Note: the PDK is modified. The flow below ran on ASAP7 with modified .lib files, in which the cells' delays, pin capacitances and power were randomly rescaled. The results are therefore not those of the original ASAP7. The other PDK files (.lef, .gds, wire RC) are unchanged.

$ cat config.mk
export PLATFORM = asap7
export DESIGN_NAME = multimode_ff_reg
export DESIGN_NICKNAME = d
export VERILOG_FILES = /design/src/rtl/ff_pkg.sv /design/src/rtl/ff_next_bit.sv /design/src/rtl/multimode_ff_reg.sv
export SDC_FILE = /design/constraint.sdc
export NUM_CORES = 1
export LEC_CHECK = 0
export BC_NLDM_LIB_FILES = /design/modified/asap7sc7p5t_AO_RVT_FF_nldm_211120.lib /design/modified/asap7sc7p5t_INVBUF_RVT_FF_nldm_220122.lib /design/modified/asap7sc7p5t_OA_RVT_FF_nldm_211120.lib /design/modified/asap7sc7p5t_SIMPLE_RVT_FF_nldm_211120.lib /design/modified/asap7sc7p5t_SEQ_RVT_FF_nldm_220123.lib
export BUFFER_PORTS_ARGS = -buffer_cell BUFx2_ASAP7_75t_R
export CAP_MARGIN = 20
export CORE_UTILIZATION = 35
export CORNER = BC
export CTS_CLUSTER_DIAMETER = 5
export DETAILED_ROUTE_END_ITERATION = 6
export PLACE_DENSITY = 0.56
export SETUP_SLACK_MARGIN = 20.0
export SKIP_LAST_GASP = 1
export SLEW_MARGIN = 10
export SYNTH_ARGS = -nofsm -noshare
export SYNTH_HDL_FRONTEND = slang
export SYNTH_SLANG_ARGS = --single-unit
$ cat constraint.sdc
# times in ps, capacitances in fF
create_clock -name CLK -period 240 [get_ports CLK]
set_input_delay 12 -clock CLK [delete_from_list [all_inputs] [get_ports CLK]]
set_output_delay 12 -clock CLK [all_outputs]
set_load 2 [all_outputs]
$ cat src/rtl/ff_pkg.sv
`default_nettype none
// ============================================================================
//  Module   : ff_pkg
//  Purpose  : Shared mode encodings and per-bit next-state function for the
//             multimode flip-flop register.
//  Revision : 1.0  initial release
// ============================================================================
package ff_pkg;

  localparam logic [1:0] MODE_JK = 2'b00;
  localparam logic [1:0] MODE_D  = 2'b01;
  localparam logic [1:0] MODE_T  = 2'b10;
  localparam logic [1:0] MODE_SR = 2'b11;

  // Next value of one bit plus a flag for an illegal S=R=1 request.
  typedef struct packed {
    logic conflict;
    logic nxt;
  } ff_next_t;

  function automatic ff_next_t ff_next(input logic [1:0] mode,
                                       input logic       j,
                                       input logic       k,
                                       input logic       q);
    ff_next_t r;
    r.nxt      = q;
    r.conflict = 1'b0;
    case (mode)
      MODE_JK: begin
        case ({j, k})
          2'b01:   r.nxt = 1'b0;
          2'b10:   r.nxt = 1'b1;
          2'b11:   r.nxt = ~q;
          default: r.nxt = q;
        endcase
      end
      MODE_D:  r.nxt = j;
      MODE_T:  r.nxt = q ^ j;
      default: begin
        // SR: an S=R=1 request leaves the bit untouched and is reported.
        case ({j, k})
          2'b10:   r.nxt = 1'b1;
          2'b01:   r.nxt = 1'b0;
          2'b11:   r.conflict = 1'b1;
          default: r.nxt = q;
        endcase
      end
    endcase
    return r;
  endfunction

endpackage : ff_pkg
`default_nettype wire

$ cat src/rtl/ff_next_bit.sv
`default_nettype none
// ============================================================================
//  Module   : ff_next_bit
//  Purpose  : Combinational next-state slice for a single register bit.
//  Revision : 1.0  initial release
// ============================================================================
module ff_next_bit
  import ff_pkg::*;
(
  input  logic [1:0] mode_i,
  input  logic       j_i,
  input  logic       k_i,
  input  logic       q_i,
  output logic       q_next_o,
  output logic       conflict_o
);

  ff_next_t res;

  // Evaluate the shared per-bit rule for the currently sampled mode.
  always_comb begin
    res        = ff_next(mode_i, j_i, k_i, q_i);
    q_next_o   = res.nxt;
    conflict_o = res.conflict;
  end

endmodule : ff_next_bit
`default_nettype wire

$ cat src/rtl/multimode_ff_reg.sv
`default_nettype none
// ============================================================================
//  Module   : multimode_ff_reg
//  Purpose  : N-bit register with run-time JK/D/T/SR mode, clock enable,
//             synchronous clear, registered complement, change strobe and
//             sticky SR-conflict flag.
//  Revision : 1.0  initial release
// ============================================================================
module multimode_ff_reg
  import ff_pkg::*;
#(
  parameter int               WIDTH   = 8,
  parameter logic [WIDTH-1:0] RST_VAL = {WIDTH{1'b0}}
) (
  input  logic             CLK,
  input  logic             RST_n,
  input  logic             EN,
  input  logic             CLR,
  input  logic [1:0]       MODE,
  input  logic [WIDTH-1:0] J,
  input  logic [WIDTH-1:0] K,
  output logic [WIDTH-1:0] Q,
  output logic [WIDTH-1:0] Qn,
  output logic             CHG,
  output logic             SR_ERR
);

  logic [WIDTH-1:0] q_q, q_d;
  logic [WIDTH-1:0] qn_q, qn_d;
  logic             chg_q, chg_d;
  logic             sr_err_q, sr_err_d;
  logic [WIDTH-1:0] mode_next;
  logic [WIDTH-1:0] bit_conflict;

  genvar gi;
  generate
    for (gi = 0; gi < WIDTH; gi++) begin : g_bit
      ff_next_bit u_next (
        .mode_i     (MODE),
        .j_i        (J[gi]),
        .k_i        (K[gi]),
        .q_i        (q_q[gi]),
        .q_next_o   (mode_next[gi]),
        .conflict_o (bit_conflict[gi])
      );
    end
  endgenerate

  // Select next state with CLR over EN over hold; Qn comes from the same value.
  always_comb begin
    q_d      = q_q;
    chg_d    = 1'b0;
    sr_err_d = sr_err_q;
    if (CLR) begin
      q_d      = RST_VAL;
      chg_d    = (q_q != RST_VAL);
      sr_err_d = 1'b0;
    end else if (EN) begin
      q_d      = mode_next;
      chg_d    = (mode_next != q_q);
      sr_err_d = sr_err_q | ((MODE == MODE_SR) & (|bit_conflict));
    end
    qn_d = ~q_d;
  end

  // State registers with asynchronous active-low reset.
  always_ff @(posedge CLK or negedge RST_n) begin
    if (!RST_n) begin
      q_q      <= RST_VAL;
      qn_q     <= ~RST_VAL;
      chg_q    <= 1'b0;
      sr_err_q <= 1'b0;
    end else begin
      q_q      <= q_d;
      qn_q     <= qn_d;
      chg_q    <= chg_d;
      sr_err_q <= sr_err_d;
    end
  end

  assign Q      = q_q;
  assign Qn     = qn_q;
  assign CHG    = chg_q;
  assign SR_ERR = sr_err_q;

endmodule : multimode_ff_reg
`default_nettype wire

$ cat asap7_excerpts/config.mk
# Excerpt of asap7/config.mk
# A value set with ?= is a default, which the design's own settings replace.
export DONT_USE_CELLS          = *x1p*_ASAP7* *xp*_ASAP7*
export DONT_USE_CELLS          += SDF* ICG*
export IO_PLACER_H             ?= M4
export IO_PLACER_V             ?= M5
export MIN_ROUTING_LAYER       ?= M2
export MIN_CLK_ROUTING_LAYER   ?= M4
export MAX_ROUTING_LAYER       ?= M7
$ cat asap7_excerpts/tech.lef
# Excerpt of asap7/lef/asap7_tech_1x_201209.lef
LAYER M2
  TYPE ROUTING ;
  DIRECTION HORIZONTAL ;
  WIDTH 0.018 ;
  PITCH 0.045 0.036 ;
END M2
LAYER M3
  TYPE ROUTING ;
  DIRECTION VERTICAL ;
  PITCH 0.036 ;
  WIDTH 0.018 ;
END M3
LAYER M4
  TYPE ROUTING ;
  DIRECTION HORIZONTAL ;
  PITCH 0.048 ;
  WIDTH 0.024 ;
END M4
LAYER M5
  TYPE ROUTING ;
  DIRECTION VERTICAL ;
  PITCH 0.048 ;
  WIDTH 0.024 ;
END M5
LAYER M6
  TYPE ROUTING ;
  DIRECTION HORIZONTAL ;
  PITCH 0.064 ;
  WIDTH 0.032 ;
END M6
LAYER M7
  TYPE ROUTING ;
  DIRECTION VERTICAL ;
  PITCH 0.064 ;
  WIDTH 0.032 ;
  TYPE ROUTING ;
  DIRECTION VERTICAL ;
END M7
# Excerpt of asap7/lef/asap7sc7p5t_28_R_1x_220121a.lef
SITE asap7sc7p5t
  CLASS CORE ;
  SIZE 0.054 BY 0.270 ;
END asap7sc7p5t
$ cat asap7_excerpts/setRC.tcl
# Excerpt of asap7/setRC.tcl
# Resistance in kohm and capacitance in fF, per um of wire. Final timing uses extracted values instead.
set_layer_rc -layer M2 -resistance 4.62311E-02 -capacitance 1.84542E-01
set_layer_rc -layer M3 -resistance 3.63251E-02 -capacitance 1.53955E-01
set_layer_rc -layer M4 -resistance 2.03083E-02 -capacitance 1.89434E-01
set_layer_rc -layer M5 -resistance 1.93005E-02 -capacitance 1.71593E-01
set_layer_rc -layer M6 -resistance 1.18619E-02 -capacitance 1.76146E-01
set_layer_rc -layer M7 -resistance 1.25311E-02 -capacitance 1.47030E-01
set_wire_rc -signal -resistance 3.23151E-02 -capacitance 1.73323E-01
set_wire_rc -clock -resistance 5.13971E-02 -capacitance 1.44549E-01
$ cat asap7_excerpts/modified/cells.lib
/* Modified .lib (not the original ASAP7 values) */
/* An excerpt, not the whole library; the values are the modified ones that the flow read. Cells:
   for some kinds of gate, the type with the most instances after synthesis of the first run. It
   also covers part of the worst setup path after synthesis of the first run. Some of that path's
   arcs have their delay table, with only the index points near the path's slews and loads. Of an
   arc's conditions, only those that set its delay on the path are kept. The other tables are
   samples, cut to their first index points. All files have the units and conditions of the first.
   Everything else is left out. */
/* /design/modified/asap7sc7p5t_AO_RVT_FF_nldm_211120.lib (modified) */
library (asap7sc7p5t_AO_RVT_FF_nldm_211120) {
  delay_model : table_lookup;
  capacitive_load_unit (1,ff);
  leakage_power_unit : "1pW";
  time_unit : "1ps";
  voltage_unit : "1V";
  input_threshold_pct_fall : 50;
  input_threshold_pct_rise : 50;
  nom_voltage : 0.77;
  output_threshold_pct_fall : 50;
  output_threshold_pct_rise : 50;
  slew_lower_threshold_pct_fall : 10;
  slew_lower_threshold_pct_rise : 10;
  slew_upper_threshold_pct_fall : 90;
  slew_upper_threshold_pct_rise : 90;
  lu_table_template (delay_template_7x7_x1) {
    variable_1 : input_net_transition;
    variable_2 : total_output_net_capacitance;
  }
  power_lut_template (power_template_7x7_x1) {
    variable_1 : input_transition_time;
    variable_2 : total_output_net_capacitance;
  }
  cell (AO21x1_ASAP7_75t_R) {
    area : 0.08748;
    leakage_power () {
      value : 90.2166;
    }
    pin (Y) {
      direction : output;
      function : "(A1 * A2) + (B)";
      timing () {
        related_pin : "A1";
        timing_sense : positive_unate;
        timing_type : combinational;
        cell_rise (delay_template_7x7_x1) {
          index_1 ("5, 10, 20");
          index_2 ("0.72, 1.44, 2.88");
          values ( \
            "12.4286, 14.7214, 18.8281", \
            "13.3135, 15.6101, 19.7114", \
            "14.7787, 17.1173, 21.2622" \
          );
        }
      }
      internal_power () {
        related_pin : "B";
        when : "(!A1 * !A2)";
        rise_power (power_template_7x7_x1) {
          index_1 ("5, 10");
          index_2 ("0.72, 1.44, 2.88");
          values ( \
            "0.138265, 0.14477, 0.150411", \
            "0.131626, 0.136978, 0.142817" \
          );
        }
      }
    }
    pin (A1) {
      direction : input;
      capacitance : 0.620008;
    }
    pin (A2) {
      direction : input;
      capacitance : 0.634173;
    }
    pin (B) {
      direction : input;
      capacitance : 0.634463;
    }
  }
}
/* /design/modified/asap7sc7p5t_INVBUF_RVT_FF_nldm_220122.lib (modified) */
library (asap7sc7p5t_INVBUF_RVT_FF_nldm_211120) {
  lu_table_template (delay_template_7x7_x1) {
    variable_1 : input_net_transition;
    variable_2 : total_output_net_capacitance;
  }
  power_lut_template (power_template_7x7_x1) {
    variable_1 : input_transition_time;
    variable_2 : total_output_net_capacitance;
  }
  cell (BUFx2_ASAP7_75t_R) {
    area : 0.0729;
    leakage_power () {
      value : 86.9786;
    }
    pin (Y) {
      direction : output;
      function : "A";
      timing () {
        related_pin : "A";
        timing_sense : positive_unate;
        timing_type : combinational;
        cell_rise (delay_template_7x7_x1) {
          index_1 ("5, 10, 20");
          index_2 ("1.44, 2.88");
          values ( \
            "9.88141, 11.6623", \
            "11.0687, 12.8451", \
            "13.1729, 14.9382" \
          );
        }
      }
    }
    pin (A) {
      direction : input;
      capacitance : 0.54819;
    }
  }
  cell (INVx1_ASAP7_75t_R) {
    area : 0.04374;
    leakage_power () {
      value : 32.6162;
    }
    pin (Y) {
      direction : output;
      function : "!A";
      timing () {
        related_pin : "A";
        timing_sense : negative_unate;
        timing_type : combinational;
        cell_rise (delay_template_7x7_x1) {
          index_1 ("5, 10");
          index_2 ("0.72, 1.44");
          values ( \
            "3.91253, 5.40021", \
            "5.02593, 6.66703" \
          );
        }
      }
      internal_power () {
        related_pin : "A";
        rise_power (power_template_7x7_x1) {
          index_1 ("5, 10, 20");
          index_2 ("0.72, 1.44, 2.88");
          values ( \
            "0.262272, 0.270115, 0.276552", \
            "0.252522, 0.257243, 0.262021", \
            "0.255928, 0.257772, 0.259311" \
          );
        }
      }
    }
    pin (A) {
      direction : input;
      capacitance : 0.656367;
    }
  }
}
/* /design/modified/asap7sc7p5t_OA_RVT_FF_nldm_211120.lib (modified) */
library (asap7sc7p5t_OA_RVT_FF_nldm_211120) {
  lu_table_template (delay_template_7x7_x1) {
    variable_1 : input_net_transition;
    variable_2 : total_output_net_capacitance;
  }
  cell (OA21x2_ASAP7_75t_R) {
    area : 0.10206;
    leakage_power () {
      value : 250.993;
    }
    pin (Y) {
      direction : output;
      function : "(A1 * B) + (A2 * B)";
      timing () {
        related_pin : "B";
        timing_sense : positive_unate;
        timing_type : combinational;
        when : "(A1 * A2)";
        cell_fall (delay_template_7x7_x1) {
          index_1 ("5, 10");
          index_2 ("1.44, 2.88, 5.76");
          values ( \
            "11.3456, 13.242, 16.5625", \
            "12.863, 14.7359, 18.06" \
          );
        }
      }
    }
    pin (A1) {
      direction : input;
      capacitance : 0.717294;
    }
    pin (A2) {
      direction : input;
      capacitance : 0.752248;
    }
    pin (B) {
      direction : input;
      capacitance : 0.738132;
    }
  }
  cell (OA221x2_ASAP7_75t_R) {
    area : 0.23328;
    pin (Y) {
      direction : output;
      function : "(A1 * B1 * C) + (A1 * B2 * C) + (A2 * B1 * C) + (A2 * B2 * C)";
      timing () {
        related_pin : "A2";
        timing_sense : positive_unate;
        timing_type : combinational;
        when : "(!A1 * B1 * B2 * C)";
        cell_fall (delay_template_7x7_x1) {
          index_1 ("5, 10, 20");
          index_2 ("1.44, 2.88");
          values ( \
            "24.313, 26.8644", \
            "25.4596, 28.0229", \
            "28.0548, 30.6105" \
          );
        }
      }
    }
    pin (A1) {
      direction : input;
      capacitance : 1.11568;
    }
    pin (A2) {
      direction : input;
      capacitance : 1.18901;
    }
    pin (B1) {
      direction : input;
      capacitance : 1.09356;
    }
    pin (B2) {
      direction : input;
      capacitance : 1.17042;
    }
    pin (C) {
      direction : input;
      capacitance : 1.14329;
    }
  }
}
/* /design/modified/asap7sc7p5t_SIMPLE_RVT_FF_nldm_211120.lib (modified) */
library (asap7sc7p5t_SIMPLE_RVT_FF_nldm_250407) {
  lu_table_template (delay_template_7x7) {
    variable_1 : input_net_transition;
    variable_2 : total_output_net_capacitance;
  }
  cell (AND3x1_ASAP7_75t_R) {
    area : 0.08748;
    cell_leakage_power : 72.2202;
    leakage_power () {
      value : 72.2202;
    }
    pin (Y) {
      direction : output;
      function : "(A * B * C)";
      timing () {
        related_pin : "A";
        timing_sense : positive_unate;
        timing_type : combinational;
        cell_rise (delay_template_7x7) {
          index_1 ("5, 10, 20");
          index_2 ("0.72, 1.44, 2.88");
          values ( \
            "10.5827, 12.3027, 15.2396", \
            "11.4264, 13.1368, 16.0692", \
            "13.0988, 14.8181, 17.7597" \
          );
        }
      }
    }
    pin (A) {
      direction : input;
      capacitance : 0.54879;
    }
    pin (B) {
      direction : input;
      capacitance : 0.514455;
    }
    pin (C) {
      direction : input;
      capacitance : 0.54215;
    }
  }
  cell (NAND2x1_ASAP7_75t_R) {
    area : 0.08748;
    cell_leakage_power : 110.995;
    leakage_power () {
      value : 110.995;
    }
    pin (Y) {
      direction : output;
      function : "(!A) + (!B)";
      timing () {
        related_pin : "A";
        timing_sense : negative_unate;
        timing_type : combinational;
        cell_rise (delay_template_7x7) {
          index_1 ("5, 10, 20");
          index_2 ("0.72, 1.44, 2.88");
          values ( \
            "5.27336, 6.6349, 9.28152", \
            "6.38791, 7.75758, 10.4222", \
            "8.36012, 9.98981, 12.7595" \
          );
        }
      }
    }
    pin (A) {
      direction : input;
      capacitance : 1.13293;
    }
    pin (B) {
      direction : input;
      capacitance : 1.13458;
    }
  }
  cell (NOR2x1_ASAP7_75t_R) {
    area : 0.08748;
    cell_leakage_power : 71.5617;
    leakage_power () {
      value : 71.5617;
    }
    pin (Y) {
      direction : output;
      function : "(!A * !B)";
      timing () {
        related_pin : "A";
        timing_sense : negative_unate;
        timing_type : combinational;
        cell_rise (delay_template_7x7) {
          index_1 ("5, 10");
          index_2 ("0.72, 1.44, 2.88");
          values ( \
            "5.21697, 6.66946, 9.51034", \
            "6.15405, 7.6529, 10.508" \
          );
        }
      }
    }
    pin (A) {
      direction : input;
      capacitance : 1.03497;
    }
    pin (B) {
      direction : input;
      capacitance : 1.04898;
    }
  }
  cell (OR3x1_ASAP7_75t_R) {
    area : 0.08748;
    cell_leakage_power : 104.114;
    leakage_power () {
      value : 104.114;
    }
    pin (Y) {
      direction : output;
      function : "(A) + (B) + (C)";
    }
    pin (A) {
      direction : input;
      capacitance : 0.653695;
    }
    pin (B) {
      direction : input;
      capacitance : 0.613187;
    }
    pin (C) {
      direction : input;
      capacitance : 0.646268;
    }
  }
  cell (OR4x1_ASAP7_75t_R) {
    area : 0.10206;
    pin (Y) {
      direction : output;
      function : "(A) + (B) + (C) + (D)";
      timing () {
        related_pin : "A";
        timing_sense : positive_unate;
        timing_type : combinational;
        cell_fall (delay_template_7x7) {
          index_1 ("5, 10");
          index_2 ("0.72, 1.44, 2.88");
          values ( \
            "17.3598, 19.6598, 23.4272", \
            "18.1993, 20.5023, 24.2613" \
          );
        }
      }
    }
    pin (A) {
      direction : input;
      capacitance : 0.65693;
    }
    pin (B) {
      direction : input;
      capacitance : 0.613645;
    }
    pin (C) {
      direction : input;
      capacitance : 0.612334;
    }
    pin (D) {
      direction : input;
      capacitance : 0.630443;
    }
  }
  cell (TIEHIx1_ASAP7_75t_R) {
    area : 0.04374;
    cell_leakage_power : 1.64321;
    leakage_power () {
      value : 1.64321;
    }
    pin (H) {
      direction : output;
      function : "1";
    }
  }
}
/* /design/modified/asap7sc7p5t_SEQ_RVT_FF_nldm_220123.lib (modified) */
library (asap7sc7p5t_SEQ_RVT_FF_nldm_220123) {
  lu_table_template (delay_template_7x7) {
    variable_1 : input_net_transition;
    variable_2 : total_output_net_capacitance;
  }
  power_lut_template (passive_power_template_7x1) {
    variable_1 : input_transition_time;
  }
  cell (DFFASRHQNx1_ASAP7_75t_R) {
    area : 0.37908;
    leakage_power () {
      value : 194.484;
    }
    pin (QN) {
      direction : output;
      function : "IQN";
      timing () {
        related_pin : "CLK";
        timing_sense : non_unate;
        timing_type : rising_edge;
        cell_fall (delay_template_7x7) {
          index_1 ("5, 10, 20");
          index_2 ("2.88, 5.76");
          values ( \
            "37.4053, 45.1119", \
            "38.6356, 46.3399", \
            "40.8793, 48.584" \
          );
        }
      }
    }
    pin (CLK) {
      direction : input;
      capacitance : 0.573593;
      internal_power () {
        when : "(!D * !RESETN * !SETN * !QN)";
        rise_power (passive_power_template_7x1) {
          index_1 ("5, 10");
          values ( \
            "0.36126, 0.356033" \
          );
        }
      }
    }
    pin (D) {
      direction : input;
      capacitance : 0.710709;
    }
    pin (RESETN) {
      direction : input;
      capacitance : 0.915316;
    }
    pin (SETN) {
      direction : input;
      capacitance : 1.32748;
    }
    ff (IQN,IQNN) {
      clear : "!SETN";
      clocked_on : "CLK";
      next_state : "!D";
      preset : "!RESETN";
    }
  }
}
(results with the modified .lib)
### Word-level counts from Yosys, hierarchy flattened

Cells that the tools add are included.

| cells by class | value |
|---|---|
| equal/unequal tests | 28 |
| bitwise gates (word level) | 19 |
| muxes and demuxes | 46 |
| reduce and logical (&&, ||, !) cells | 5 |

Operator list:

| kind | count |
|---|---|
| 1-bit case mux with 3 select lines | 16 |
| 2-bit == test, second input constant | 18 |
| 1-bit two-way mux | 20 |
| 2-bit by 1-bit == test with 1-bit output, second input constant | 9 |
| 8-bit two-way mux | 2 |
| 1-bit case mux with 2 select lines | 8 |
| 8-bit != test | 1 |
| 1-bit inverter | 8 |
| 8-bit inverter | 1 |
| 8-bit nonzero test | 1 |
| 8-bit OR reduction | 1 |
| 1-bit bitwise XOR | 8 |
| 3-bit OR reduction | 1 |
| 2-bit zero test | 1 |
| 2-bit nonzero test | 1 |
| 1-bit bitwise AND | 1 |
| 1-bit OR | 1 |

| word-level totals | value |
|---|---|
| register bits | 18 |
| logic and storage cells | 102 |
| output and inout port bits | 18 |

### Longest topological paths before layout

Gate-level depths: netlist of the first run.

| depth | value |
|---|---|
| depth after elaboration | 8 |
| mapped depth | 8 |

### Hierarchy

From an unflattened synthesis of the first run, not the netlist that was laid out.

| second synthesis, totals | value |
|---|---|
| cell total of the unflattened synthesis | 187 |
| area, all modules | 21.418 µm² |

Modules (own cells, without submodules):

| module | cells an instance | instances | area each (µm²) |
|---|---|---|---|
| multimode_ff_reg | 91 | 1 | 13.020 |
| ff_next_bit | 12 | 8 | 1.050 |

### Worst setup path after synthesis of the first run

OpenSTA, ideal clock, no wires.

| path | value |
|---|---|
| kind | register -> register |
| from | register q_q[0] (netlist: Q[0]) |
| to | register chg_q (netlist: CHG) |
| arrival | 148.4 ps |
| path slack | 87.5 ps |
| library setup time | 4.1 ps |
| buffers on the path | 0 |
| stages on the path, launching flop included | 7 |
| cell sequence | DFFASRHQNx1 > OR3x1 > OA21x2 > OA221x2 > OR4x1 > OR4x1 > OA21x2 |

| on the way | value |
|---|---|
| cells in the longest elaborated chain, start to end | 6 |
| elaborated cells on any way between the ends | 9 |

RTL lines:

| what | RTL line | source |
|---|---|---|
| from (decl) | multimode_ff_reg.sv:28 | `logic [WIDTH-1:0] q_q, q_d;` |
| from (signal assigned) | multimode_ff_reg.sv:74 | `q_q <= q_d;` |
| 1-bit inverter | ff_pkg.sv:33 | `2'b11: r.nxt = ~q;` |
| 1-bit case mux with 3 select lines | ff_pkg.sv:30 | `case ({j, k})` |
| 1-bit case mux with 3 select lines | ff_pkg.sv:28 | `case (mode)` |
| 8-bit != test | multimode_ff_reg.sv:60 | `chg_d = (mode_next != q_q);` |
| 1-bit two-way mux | multimode_ff_reg.sv:58 | `end else if (EN) begin` |
| 1-bit two-way mux (*) | multimode_ff_reg.sv:54 | `if (CLR) begin` |
| net chg_d | multimode_ff_reg.sv:30 | `logic chg_q, chg_d;` |
| to (signal assigned) | multimode_ff_reg.sv:76 | `chg_q <= chg_d;` |
| to (decl) | multimode_ff_reg.sv:30 |  |

Mark *: on every way through the listed nets, which the timed path passes. The rest lies on a longest branch.
A chain may end at the register's enable or synchronous reset.

### Worst setup path after layout of the first run

Ends and elaborated chain as after synthesis.

### Use of the excerpt's cells after synthesis of the first run

Cells by type:

| library cell | count | area of all instances (µm²) |
|---|---|---|
| INVx1 | 41 | 1.793 |
| AO21x1 | 25 | 2.187 |
| DFFASRHQNx1 | 18 | 6.823 |
| OA21x2 | 16 | 1.633 |
| OR3x1 | 12 | 1.050 |
| BUFx2 | 12 | 0.875 |
| NAND2x1 | 11 | 0.962 |
| AND3x1 | 10 | 0.875 |
| NOR2x1 | 6 | 0.525 |
| OR4x1 | 5 | 0.510 |
| OA221x2 | 1 | 0.233 |
| TIEHIx1 | 1 | 0.044 |
| types not in the excerpt (19) | 61 | 7.363 |
| total | 219 | 24.873 |

### Cell delays on the worst setup path before layout of the first run

OpenSTA, ideal clock, no wires.

| start of the path | value |
|---|---|
| kind | register -> register |
| launch clock arrival | 0.0 ps |

Arc by arc:

| library cell | pins | edges | input transition (ps) | fanout | output load (fF) | cell delay (ps) | arrival at the output (ps) |
|---|---|---|---|---|---|---|---|
| DFFASRHQNx1 | CLK to QN | rise to fall | 0.0 | 7 | 4.89 | 41.6 | 41.6 |
| OR3x1 | C to Y | fall to fall | 29.1 | 1 | 0.73 | 18.8 | 60.4 |
| OA21x2 | B to Y | fall to fall | 7.1 | 1 | 1.17 | 11.6 | 72.0 |
| OA221x2 | A2 to Y | fall to fall | 6.8 | 1 | 0.66 | 23.3 | 95.3 |
| OR4x1 | A to Y | fall to fall | 7.4 | 1 | 0.63 | 17.5 | 112.8 |
| OR4x1 | D to Y | fall to fall | 7.6 | 1 | 0.72 | 20.7 | 133.5 |
| OA21x2 | A1 to Y | fall to fall | 7.9 | 1 | 0.71 | 14.9 | 148.4 |

| at the end point | value |
|---|---|
| arrival | 148.4 ps |
| data required time | 235.9 ps |
| path slack | 87.5 ps |

(results with the modified .lib)
==> results of run 1 <==
[critical path, delay by kind of cell, from the launching register on]
kind | cells | cell delay, ps
AND/OR/NAND/NOR | 3 | 58
AO/OA/AOI/OAI | 3 | 51
flip-flops | 1 | 48
[worst min-delay path by stage]
| stage | from | end | depth (start not counted) |
|---|---|---|---|
| global route | RST_n | Q[5] | 2 |
| CTS | RST_n | Q[5] | 2 |
| floorplan | RST_n | Qn[0] | 0 |
| finish | RST_n | Q[5] | 2 |
| detailed placement | RST_n | Q[5] | 1 |
| global placement | RST_n | Q[5] | 1 |
[cell usage after synthesis, drive strengths merged]
cell        n  area share, %
OR4         5            2.1
AOI221      2            1.6
OR2         7            2.5
NOR2        6            2.1
NAND2      11            3.9
NAND3       1           0.64
TIEHI       1           0.18
AO32        1           0.47
AO221       5            2.9
AND3       10            3.5
AO21       25            8.8
AOI21       1           0.47
NOR3        2            1.3
INV        42            7.4
BUF        22            8.9
AO22        4            2.1
OA211      12            5.6
DFFASRHQN  18             27
AOI211      2            1.4
OR3        13            4.6
OAI21       3            1.4
OA221       1           0.94
AND2        9            3.2
OA21       16            6.6
[per-layer routing]
metal	global-route usage [%]	vias to the layer above
M7	0	-
M1	-	798
M3	12.1	89
M6	0	0
M5	2.46	0
M2	14.5	1123
M4	1.07	23
[through the flow]
stage	total power, mW	std cells	utilization (%)
floorplan	0.230	236	-
global placement	0.253	315	41.6
detailed placement	0.253	315	41.6
CTS	0.313	319	42.0
global route	0.323	319	42.0
finish	0.311	319	42.0
[final cells by class]
| class | instances | area [um2] |
|---|---|---|
| Fill cell | 410 | 39.3 |
| Inverter | 42 | 1.85 |
| Timing Repair Buffer | 42 | 3.09 |
| Multi-Input combinational cell | 136 | 14.0 |
| Sequential cell | 18 | 6.82 |
| Clock buffer | 3 | 0.219 |
| Tap cell | 60 | 1.75 |
| Tie cell | 18 | 0.787 |
[sequential cells by signal (all words and copies together) (netlist names)]
name and cells:
Qn 8, CHG 1, Q 8, SR_ERR 1
[power breakdown]
group          switching [mW]  internal, mW
combinational          0.0647        0.0737
clock                  0.0388        0.0218
sequential            0.00753         0.104
[logic make-up (layout without fill, tap and decap cells)]
family | after synthesis | count (layout) | synth area share (%)
AOI/OAI and AO/OA | 72 | 72 | 32.4
and+or+nand+nor | 64 | 64 | 23.7
DFF | 18 | 18 | 27.4
other | 1 | 18 | 0.176
buffers and inverters | 64 | 87 | 16.3
[what timing repair did]
| action | 4_1_cts | 5_1_grt |
|---|---|---|
| setup endpoints to repair | 0 | 0 |
| hold buffers | 1 | 0 |
| hold endpoints to repair | 14 | 0 |
| gates resized for setup | 0 | 0 |
==> reports/summary.md, run 1 <==
Run status
- **run status** completed

Final layout
- **share of layout cells above drive strength 1** 35.5%
- **Final Cell Area** 28.5 um2
- **area added between synthesis and finish** 14.5%
- **number of nets at the end of the flow** 283
- **commonest non-fill, non-tap cells in the layout** BUFx2_ASAP7_75t_R, INVx1_ASAP7_75t_R, AO21x1_ASAP7_75t_R
- **diode insertion count for antenna repair** 0
- **most common library cell in the layout ignoring fill and taps** BUFx2_ASAP7_75t_R

STA
- **worst clock skew** 3.00 ps
- **setup total negative slack** 0 ps
- **Worst Slack Setup Final** 79.9 ps
- **pin slew with the least headroom to its limit** 60.7 ps
- **final setup violation count** 0
- **post-route minimum period** 160 ps
- **Max Clk Rate** 6250 MHz
- **Slew Viols, Final** 0
- **worst-case headroom to the max-slew limit** 81.0%
- **Hold Slack** 1.51 ps
- **share of the cycle needed by the critical path after routing** 66.7%
- **number of hold violations in the final report** 0
- **setup repair after global routing missed its margin** false

Setup path
- **nature of the critical path startpoint** register
- **worst reg2reg path depth** 6
- **CP endpoint** CHG
- **required time reported for the critical path endpoint** 263 ps
- **standard cell with the maximum stage delay on the critical path** DFFASRHQNx1_ASAP7_75t_R
- **worst reg2reg endpoint** CHG
- **slowest cell delay on critical path** 48 ps
- **Worst Path Class, Setup** register to register
- **worst reg2reg startpoint** Q[0]
- **highest fanout seen on the critical path** 7
- **data arrival time of the worst path** 183 ps
- **sequence of cells on the critical path** OR3x1 > OA21x2 > OA221x2 > OR4x1 > OR4x1 > OA21x2
- **capturing element type of the critical path** register
- **worst-case register-to-register setup slack** 80 ps
- **origin of the worst setup path** Q[0]

Clock tree
- **largest buffer count on any clock path** 2
- **CTS tree** done
- **Sink Count** 18
- **Clock Latency Late Sink** 26 ps
- **Root Buffer Master** BUFx2_ASAP7_75t_R
- **H-tree Lvls** 1
- **clock buffers created by TritonCTS** 3
- **clock-pin transition on the worst setup and hold timing paths** 21 ps
- **count of buffers added by post-CTS timing repair for setup** 0

Floorplanning
- **num ports** 40
- **width of the chip** 10.4 um
- **number of rows created at floorplan** 30
- **core box area** 67.8 um2
- **Die Y** 10.4 um
- **initial core utilization** 36.7%
- **DIE AREA** 109 um2

Routing
- **DR top layer** M5
- **TritonRoute pass-1 iters** 3
- **average wire per cell in the routed design** 1.74 um
- **routed via count divided by cell count** 6.37
- **sum of routed wire length over all layers** 556 um
- **antenna-violating nets left** 0
- **detailed-routed wire length on M4** 34 um
- **# DRC** 0
- **post-route M2 wirelength** 236 um
- **sum of M3 wire segment lengths after detailed routing** 261 um
- **vias post-DR** 2033
- **detailed router's first-iteration violation count** 25

Place
- **setup slack after placement** 80.4 ps
- **dpl cell area** 28.2 um2
- **count of input and output buffers** 39
- **weighted congestion reported at the end of routability-driven placement** 0.518
- **DPL Wire Length** 413 um

Logic synthesis
- **cells after synthesis** 219
- **warnings from Yosys** 1
- **netlist area before placement** 24.9 um2
- **distinct cell type count after synthesis** 31
- **sequential-to-total area share from yosys stat** 27.4%
- **Post-Syn Area per Cell** 0.114 um2
- **register bit count reported by yosys** 18

Hold path
- **worst min-delay path class** primary input to asynchronous set/reset pin

Global routing
- **via count of the first global-routing pass** 1807
- **pin count of the biggest net entering global routing** 31
- **wire length of the first global-routing pass** 869 um
- **Remaining Overflow, GRT** 0
- **GRT Overall Usage** 6.20%

Power and ir drop
- **worst-case vdd ir drop** 2.12 mV
- **Power per Cell Area** 10900 mW/mm2
- **leakage power summed over all cells** 18.8 nW

Flow run
- **maxcap violations** 0

Note: power is estimated with default switching activity, not from simulation.
==> run 2: changes to the inputs <==
--- a/config.mk
+++ b/config.mk
@@ -12,7 +12,7 @@
 export CORNER = BC
 export CTS_CLUSTER_DIAMETER = 5
 export DETAILED_ROUTE_END_ITERATION = 6
-export PLACE_DENSITY = 0.56
+export PLACE_DENSITY = 0.58
 export SETUP_SLACK_MARGIN = 20.0
 export SKIP_LAST_GASP = 1
 export SLEW_MARGIN = 10
==> constraint.sdc (replaced) <==
# times in ps, capacitances in fF
create_clock -name CLK -period 130 [get_ports CLK]
set_input_delay 6.5 -clock CLK [delete_from_list [all_inputs] [get_ports CLK]]
set_output_delay 6.5 -clock CLK [all_outputs]
set_load 2 [all_outputs]
(results with the modified .lib)
==> reports/summary.md, run 2 (synthesis gave the netlist of run 1 again) <==
Place
- **dpl cell area** 30.2 um2, was 28.2 um2
- **weighted congestion reported at the end of routability-driven placement** 0.521, was 0.518
- **DPL Wire Length** 435 um, was 413 um
- **setup slack after placement** -10.1 ps, was 80.4 ps
- **count of input and output buffers** 39, unchanged

Run status
- **run status** finished, violations left, was completed
- **violations in the final reports** negative setup slack

STA
- **worst-case headroom to the max-slew limit** 87.5%, was 81.0%
- **post-route minimum period** 142 ps, was 160 ps
- **Slew Viols, Final** 0, unchanged
- **Max Clk Rate** 7050 MHz, was 6250 MHz
- **setup repair after global routing missed its margin** true, was false
- **number of hold violations in the final report** 0, unchanged
- **share of the cycle needed by the critical path after routing** 109%, was 66.7%
- **final setup violation count** 5, was 0
- **worst clock skew** 1.54 ps, was 3.00 ps
- **pin slew with the least headroom to its limit** 39.9 ps, was 60.7 ps
- **Worst Slack Setup Final** -11.9 ps, was 79.9 ps

Clock tree
- **Clock Latency Late Sink** 26 ps, about the same
- **Root Buffer Master** BUFx2_ASAP7_75t_R, unchanged
- **Sink Count** 18, unchanged
- **largest buffer count on any clock path** 2, unchanged
- **clock-pin transition on the worst setup and hold timing paths** 21 ps, about the same
- **H-tree Lvls** 1, unchanged
- **CTS tree** done, unchanged
- **clock buffers created by TritonCTS** 3, unchanged

Routing
- **antenna-violating nets left** 0, unchanged
- **detailed-routed wire length on M4** 61 um, was 34 um
- **sum of M3 wire segment lengths after detailed routing** 252 um, was 261 um
- **routed via count divided by cell count** 6.26, was 6.37
- **average wire per cell in the routed design** 1.66 um, was 1.74 um
- **post-route M2 wirelength** 244 um, was 236 um
- **TritonRoute pass-1 iters** 4, was 3
- **# DRC** 0, unchanged
- **sum of routed wire length over all layers** 578 um, was 556 um
- **detailed router's first-iteration violation count** 25, unchanged
- **vias post-DR** 2186, was 2033

Global routing
- **wire length of the first global-routing pass** 926 um, was 869 um
- **pin count of the biggest net entering global routing** 15, was 31
- **GRT Overall Usage** 6.54%, was 6.20%
- **Remaining Overflow, GRT** 0, unchanged
- **via count of the first global-routing pass** 2004, was 1807

Floorplanning
- **DIE AREA** 109 um2, unchanged
- **num ports** 40, unchanged
- **initial core utilization** 36.7%, unchanged
- **number of rows created at floorplan** 30, unchanged
- **width of the chip** 10.4 um, unchanged
- **core box area** 67.8 um2, unchanged
- **Die Y** 10.4 um, unchanged

Power and ir drop
- **Power per Cell Area** 20500 mW/mm2, was 10900 mW/mm2
- **worst-case vdd ir drop** 4.59 mV, was 2.12 mV
- **leakage power summed over all cells** 21.9 nW, was 18.8 nW

Setup path
- **highest fanout seen on the critical path** 2, was 7
- **required time reported for the critical path endpoint** 156 ps, was 263 ps
- **Worst Path Class, Setup** register to register, unchanged
- **capturing element type of the critical path** register, unchanged
- **nature of the critical path startpoint** register, unchanged
- **data arrival time of the worst path** 167 ps, was 183 ps

Flow run
- **maxcap violations** 0, unchanged

Final layout
- **sequential standard cell area** 6.82 um2, unchanged
- **post-layout util** 46.7%, was 42.0%
- **Final Cell Area** 31.7 um2, was 28.5 um2
- **area of the multi-input gates** 14.0 um2, unchanged
- **diode insertion count for antenna repair** 0, unchanged
- **share of layout cells above drive strength 1** 43.6%, was 35.5%
- **area added between synthesis and finish** 27.3%, was 14.5%
- **most common library cell in the layout ignoring fill and taps** BUFx2_ASAP7_75t_R, unchanged
- **number of filler cells placed in the layout** 382, was 410
- **number of nets at the end of the flow** 312, was 283
- **commonest non-fill, non-tap cells in the layout** BUFx2_ASAP7_75t_R, INVx1_ASAP7_75t_R, AO21x1_ASAP7_75t_R, unchanged

Hold path
- **worst min-delay path class** primary input to register, was primary input to asynchronous set/reset pin

[run 2: metrics by stage]
stage / hold WS [ps] / power, mW / TNS (ps) / cells
final: 1.62 / 0.648 / -21.4 / 349
after global routing: 0.809 / 0.671 / -43.1 / 349
after CTS: 0.611 / 0.643 / -21.1 / 347
after detailed placement: 17.1 / 0.497 / -20.5 / 335
after global placement: 17.5 / 0.497 / -18.6 / 335
after floorplan: -14.1 / 0.426 / -21.6 / 236
[run 2: cell type report]
type	count	area share, %
multi-input cells	136	44.1
tie cells	18	2.49
clock buffers	4	1.06
well taps	60	5.52
flip-flops and latches	18	21.5
repair buffers	71	19.3
inverters	42	6.03
[run 2: routing by layer]
metal  global-route usage, %  vias to the layer above  part of all wire (%)
M6                         0                        0                     0
M5                      2.15                        0                   3.3
M2                      16.5                     1168                    42
M3                      11.8                      141                    44
M4                      1.55                       20                    11
M1                         -                      857                     -
M7                         0                        -                     0
[run 2: worst paths after layout]
| path | slack, ps | cells after the start | end | start |
|---|---|---|---|---|
| min | 2 | 4 | Qn[2] | J[2] |
| max in group asynchronous | 86 | 5 | Q[6] | RST_n |
| min in group asynchronous | 7 | 4 | Qn[2] | RST_n |
| max reg2reg | -12 | 6 | CHG | Q[0] |
| max | -12 | 6 | CHG | Q[0] |
| min reg2reg | 41 | 2 | SR_ERR | SR_ERR |
[run 2: repair_timing]
item                                   4_1_cts  5_1_grt
setup buffers                                3        2
gates cloned                                 0        0
pin swaps                                    1        3
setup endpoints to repair                   11       17
hold buffers                                 5        0
endpoints found under the hold margin       21        0
gates resized for setup                      3       10
[run 2: power breakdown]
part           total (mW)  internal [mW]  switching, mW
logic               0.308          0.176          0.132
registers           0.202          0.192        0.00984
clock network       0.138         0.0631         0.0748
[run 2: critical path, cell delays in order, from the launching register on]
cell	delay (ps)
DFFASRHQNx1_ASAP7_75t_R	36
OR3x1_ASAP7_75t_R	17
OA21x2_ASAP7_75t_R	12
OA221x2_ASAP7_75t_R	24
OR4x1_ASAP7_75t_R	18
OR4x1_ASAP7_75t_R	19
OA21x2_ASAP7_75t_R	15
==> run 3: changes to the inputs <==
--- a/config.mk
+++ b/config.mk
@@ -12,7 +12,7 @@
 export CORNER = BC
 export CTS_CLUSTER_DIAMETER = 5
 export DETAILED_ROUTE_END_ITERATION = 6
-export PLACE_DENSITY = 0.58
+export PLACE_DENSITY = 0.61
 export SETUP_SLACK_MARGIN = 20.0
 export SKIP_LAST_GASP = 1
 export SLEW_MARGIN = 10
(results with the modified .lib)
==> reports/summary.md, run 3 (synthesis gave the netlist of run 1 again) <==
Routing
- **sum of routed wire length over all layers** 583 um, was 578 um
- **antenna-violating nets left** 0, unchanged
- **routed via count divided by cell count** 6.13, was 6.26
- **average wire per cell in the routed design** 1.65 um, was 1.66 um
- **detailed router's first-iteration violation count** 26, was 25
- **TritonRoute pass-1 iters** 2, was 4
- **vias post-DR** 2169, was 2186
- **# DRC** 0, unchanged

Place
- **count of input and output buffers** 39, unchanged
- **total placed cells including tap cells** 339, was 335
- **dpl cell area** 30.5 um2, was 30.2 um2
- **weighted congestion reported at the end of routability-driven placement** 0.540, was 0.521
- **DPL Wire Length** 439 um, was 435 um

Final layout
- **area added between synthesis and finish** 28.8%, was 27.3%
- **commonest non-fill, non-tap cells in the layout** BUFx2_ASAP7_75t_R, INVx1_ASAP7_75t_R, BUFx3_ASAP7_75t_R, was BUFx2_ASAP7_75t_R, INVx1_ASAP7_75t_R, AO21x1_ASAP7_75t_R
- **number of nets at the end of the flow** 318, was 312
- **diode insertion count for antenna repair** 0, unchanged
- **most common library cell in the layout ignoring fill and taps** BUFx2_ASAP7_75t_R, unchanged
- **number of cells in the finished layout apart from fillers** 354, was 349
- **Final Cell Area** 32.0 um2, was 31.7 um2
- **share of layout cells above drive strength 1** 44.6%, was 43.6%
- **post-layout util** 47.3%, was 46.7%

Floorplanning
- **number of rows created at floorplan** 30, unchanged
- **initial core utilization** 36.7%, unchanged
- **core box area** 67.8 um2, unchanged
- **num ports** 40, unchanged
- **DIE AREA** 109 um2, unchanged
- **width of the chip** 10.4 um, unchanged
- **Die Y** 10.4 um, unchanged

Clock tree
- **Sink Count** 18, unchanged
- **largest buffer count on any clock path** 2, unchanged
- **clock buffers created by TritonCTS** 3, unchanged
- **clock-pin transition on the worst setup and hold timing paths** 19 ps, was 21 ps
- **H-tree Lvls** 1, unchanged
- **CTS tree** done, unchanged
- **Clock Latency Late Sink** 26 ps, about the same
- **Root Buffer Master** BUFx2_ASAP7_75t_R, unchanged

Global routing
- **via count of the first global-routing pass** 1959, was 2004
- **pin count of the biggest net entering global routing** 17, was 15
- **GRT Overall Usage** 6.55%, was 6.54%
- **Remaining Overflow, GRT** 0, unchanged
- **wire length of the first global-routing pass** 921 um, was 926 um

Power and ir drop
- **leakage power summed over all cells** 22.4 nW, was 21.9 nW
- **Power per Cell Area** 19600 mW/mm2, was 20500 mW/mm2
- **worst-case vdd ir drop** 5.21 mV, was 4.59 mV
- **power consumption** 629 uW, was 648 uW

Run status
- **run status** finished, violations left, unchanged
- **violations in the final reports** negative setup slack, unchanged

Setup path
- **data arrival time of the worst path** 167 ps, about the same
- **Worst Path Class, Setup** register to register, unchanged
- **capturing element type of the critical path** register, unchanged
- **required time reported for the critical path endpoint** 154 ps, was 156 ps
- **nature of the critical path startpoint** register, unchanged
- **highest fanout seen on the critical path** 2, unchanged

STA
- **pin slew with the least headroom to its limit** 40.0 ps, was 39.9 ps
- **setup total negative slack** -33.9 ps, was -21.4 ps
- **worst clock skew** 2.49 ps, was 1.54 ps
- **worst-case headroom to the max-slew limit** 87.5%, about the same
- **final setup violation count** 6, was 5
- **share of the cycle needed by the critical path after routing** 110%, was 109%
- **post-route minimum period** 143 ps, was 142 ps
- **Worst Slack Setup Final** -12.9 ps, was -11.9 ps
- **Slew Viols, Final** 0, unchanged
- **setup repair after global routing missed its margin** true, unchanged
- **number of hold violations in the final report** 0, unchanged
- **Max Clk Rate** 7000 MHz, was 7050 MHz

Hold path
- **worst min-delay path class** primary input to register, unchanged

Flow run
- **maxcap violations** 0, unchanged

## run 3: path summary, 6_finish.rpt
check                             from      to  slack (ps)  cells after the start
min in group asynchronous        RST_n   Qn[3]           7                      4
worst min register to register  SR_ERR  SR_ERR          41                      2
worst min-delay path              J[2]   Qn[2]           2                      4
worst max-delay path              Q[0]     CHG         -13                      6
worst max register to register    Q[0]     CHG         -13                      6
max in group asynchronous        RST_n    Q[4]          86                      5
## run 3: cell type report
| type | instances | area, um2 |
|---|---|---|
| Fill cell | 402 | 35.8 |
| Multi-Input combinational cell | 136 | 14.0 |
| Sequential cell | 18 | 6.82 |
| Timing Repair Buffer | 77 | 6.60 |
| Inverter | 42 | 1.91 |
| Tap cell | 60 | 1.75 |
| Tie cell | 18 | 0.787 |
| Clock buffer | 3 | 0.219 |
## run 3: critical path, stage by stage (launching register included)
cell and delay, ps:
DFFASRHQNx1_ASAP7_75t_R 35, OR3x1_ASAP7_75t_R 18, OA21x2_ASAP7_75t_R 12, OA221x2_ASAP7_75t_R 24, OR4x1_ASAP7_75t_R 18, OR4x1_ASAP7_75t_R 20
OA21x2_ASAP7_75t_R 15
## run 3: timing repair
item,CTS,global route
gates resized for setup,1,10
pin swaps,1,2
hold buffers,5,0
setup endpoints to repair,10,16
setup buffers,2,5
hold endpoints to repair,21,0
## run 3: per-stage QoR
| stage | worst slack, ps | hold WS, ps |
|---|---|---|
| after floorplan | -21.6 | -14.1 |
| after global placement | -9.31 | 16.9 |
| after detailed placement | -10.8 | 17.2 |
| after CTS | -11.8 | 2.57 |
| after global routing | -14.9 | 2.32 |
| final | -12.9 | 2.13 |
## run 3: layer usage
metal	share of wire, %	routed length [um]	global-route usage (%)
M2	40	231	15.7
M3	47	272	12.3
M4	9.9	58	1.70
M5	3.6	21	2.27
M6	0	0	0
M7	0	0	0
## run 3: report_power, final
group          internal (mW)  leakage (nW)  switching, mW  total [mW]
sequential             0.193          2.14        0.00951       0.202
combinational          0.182          20.2          0.134       0.316
clock                 0.0402         0.130         0.0707       0.111
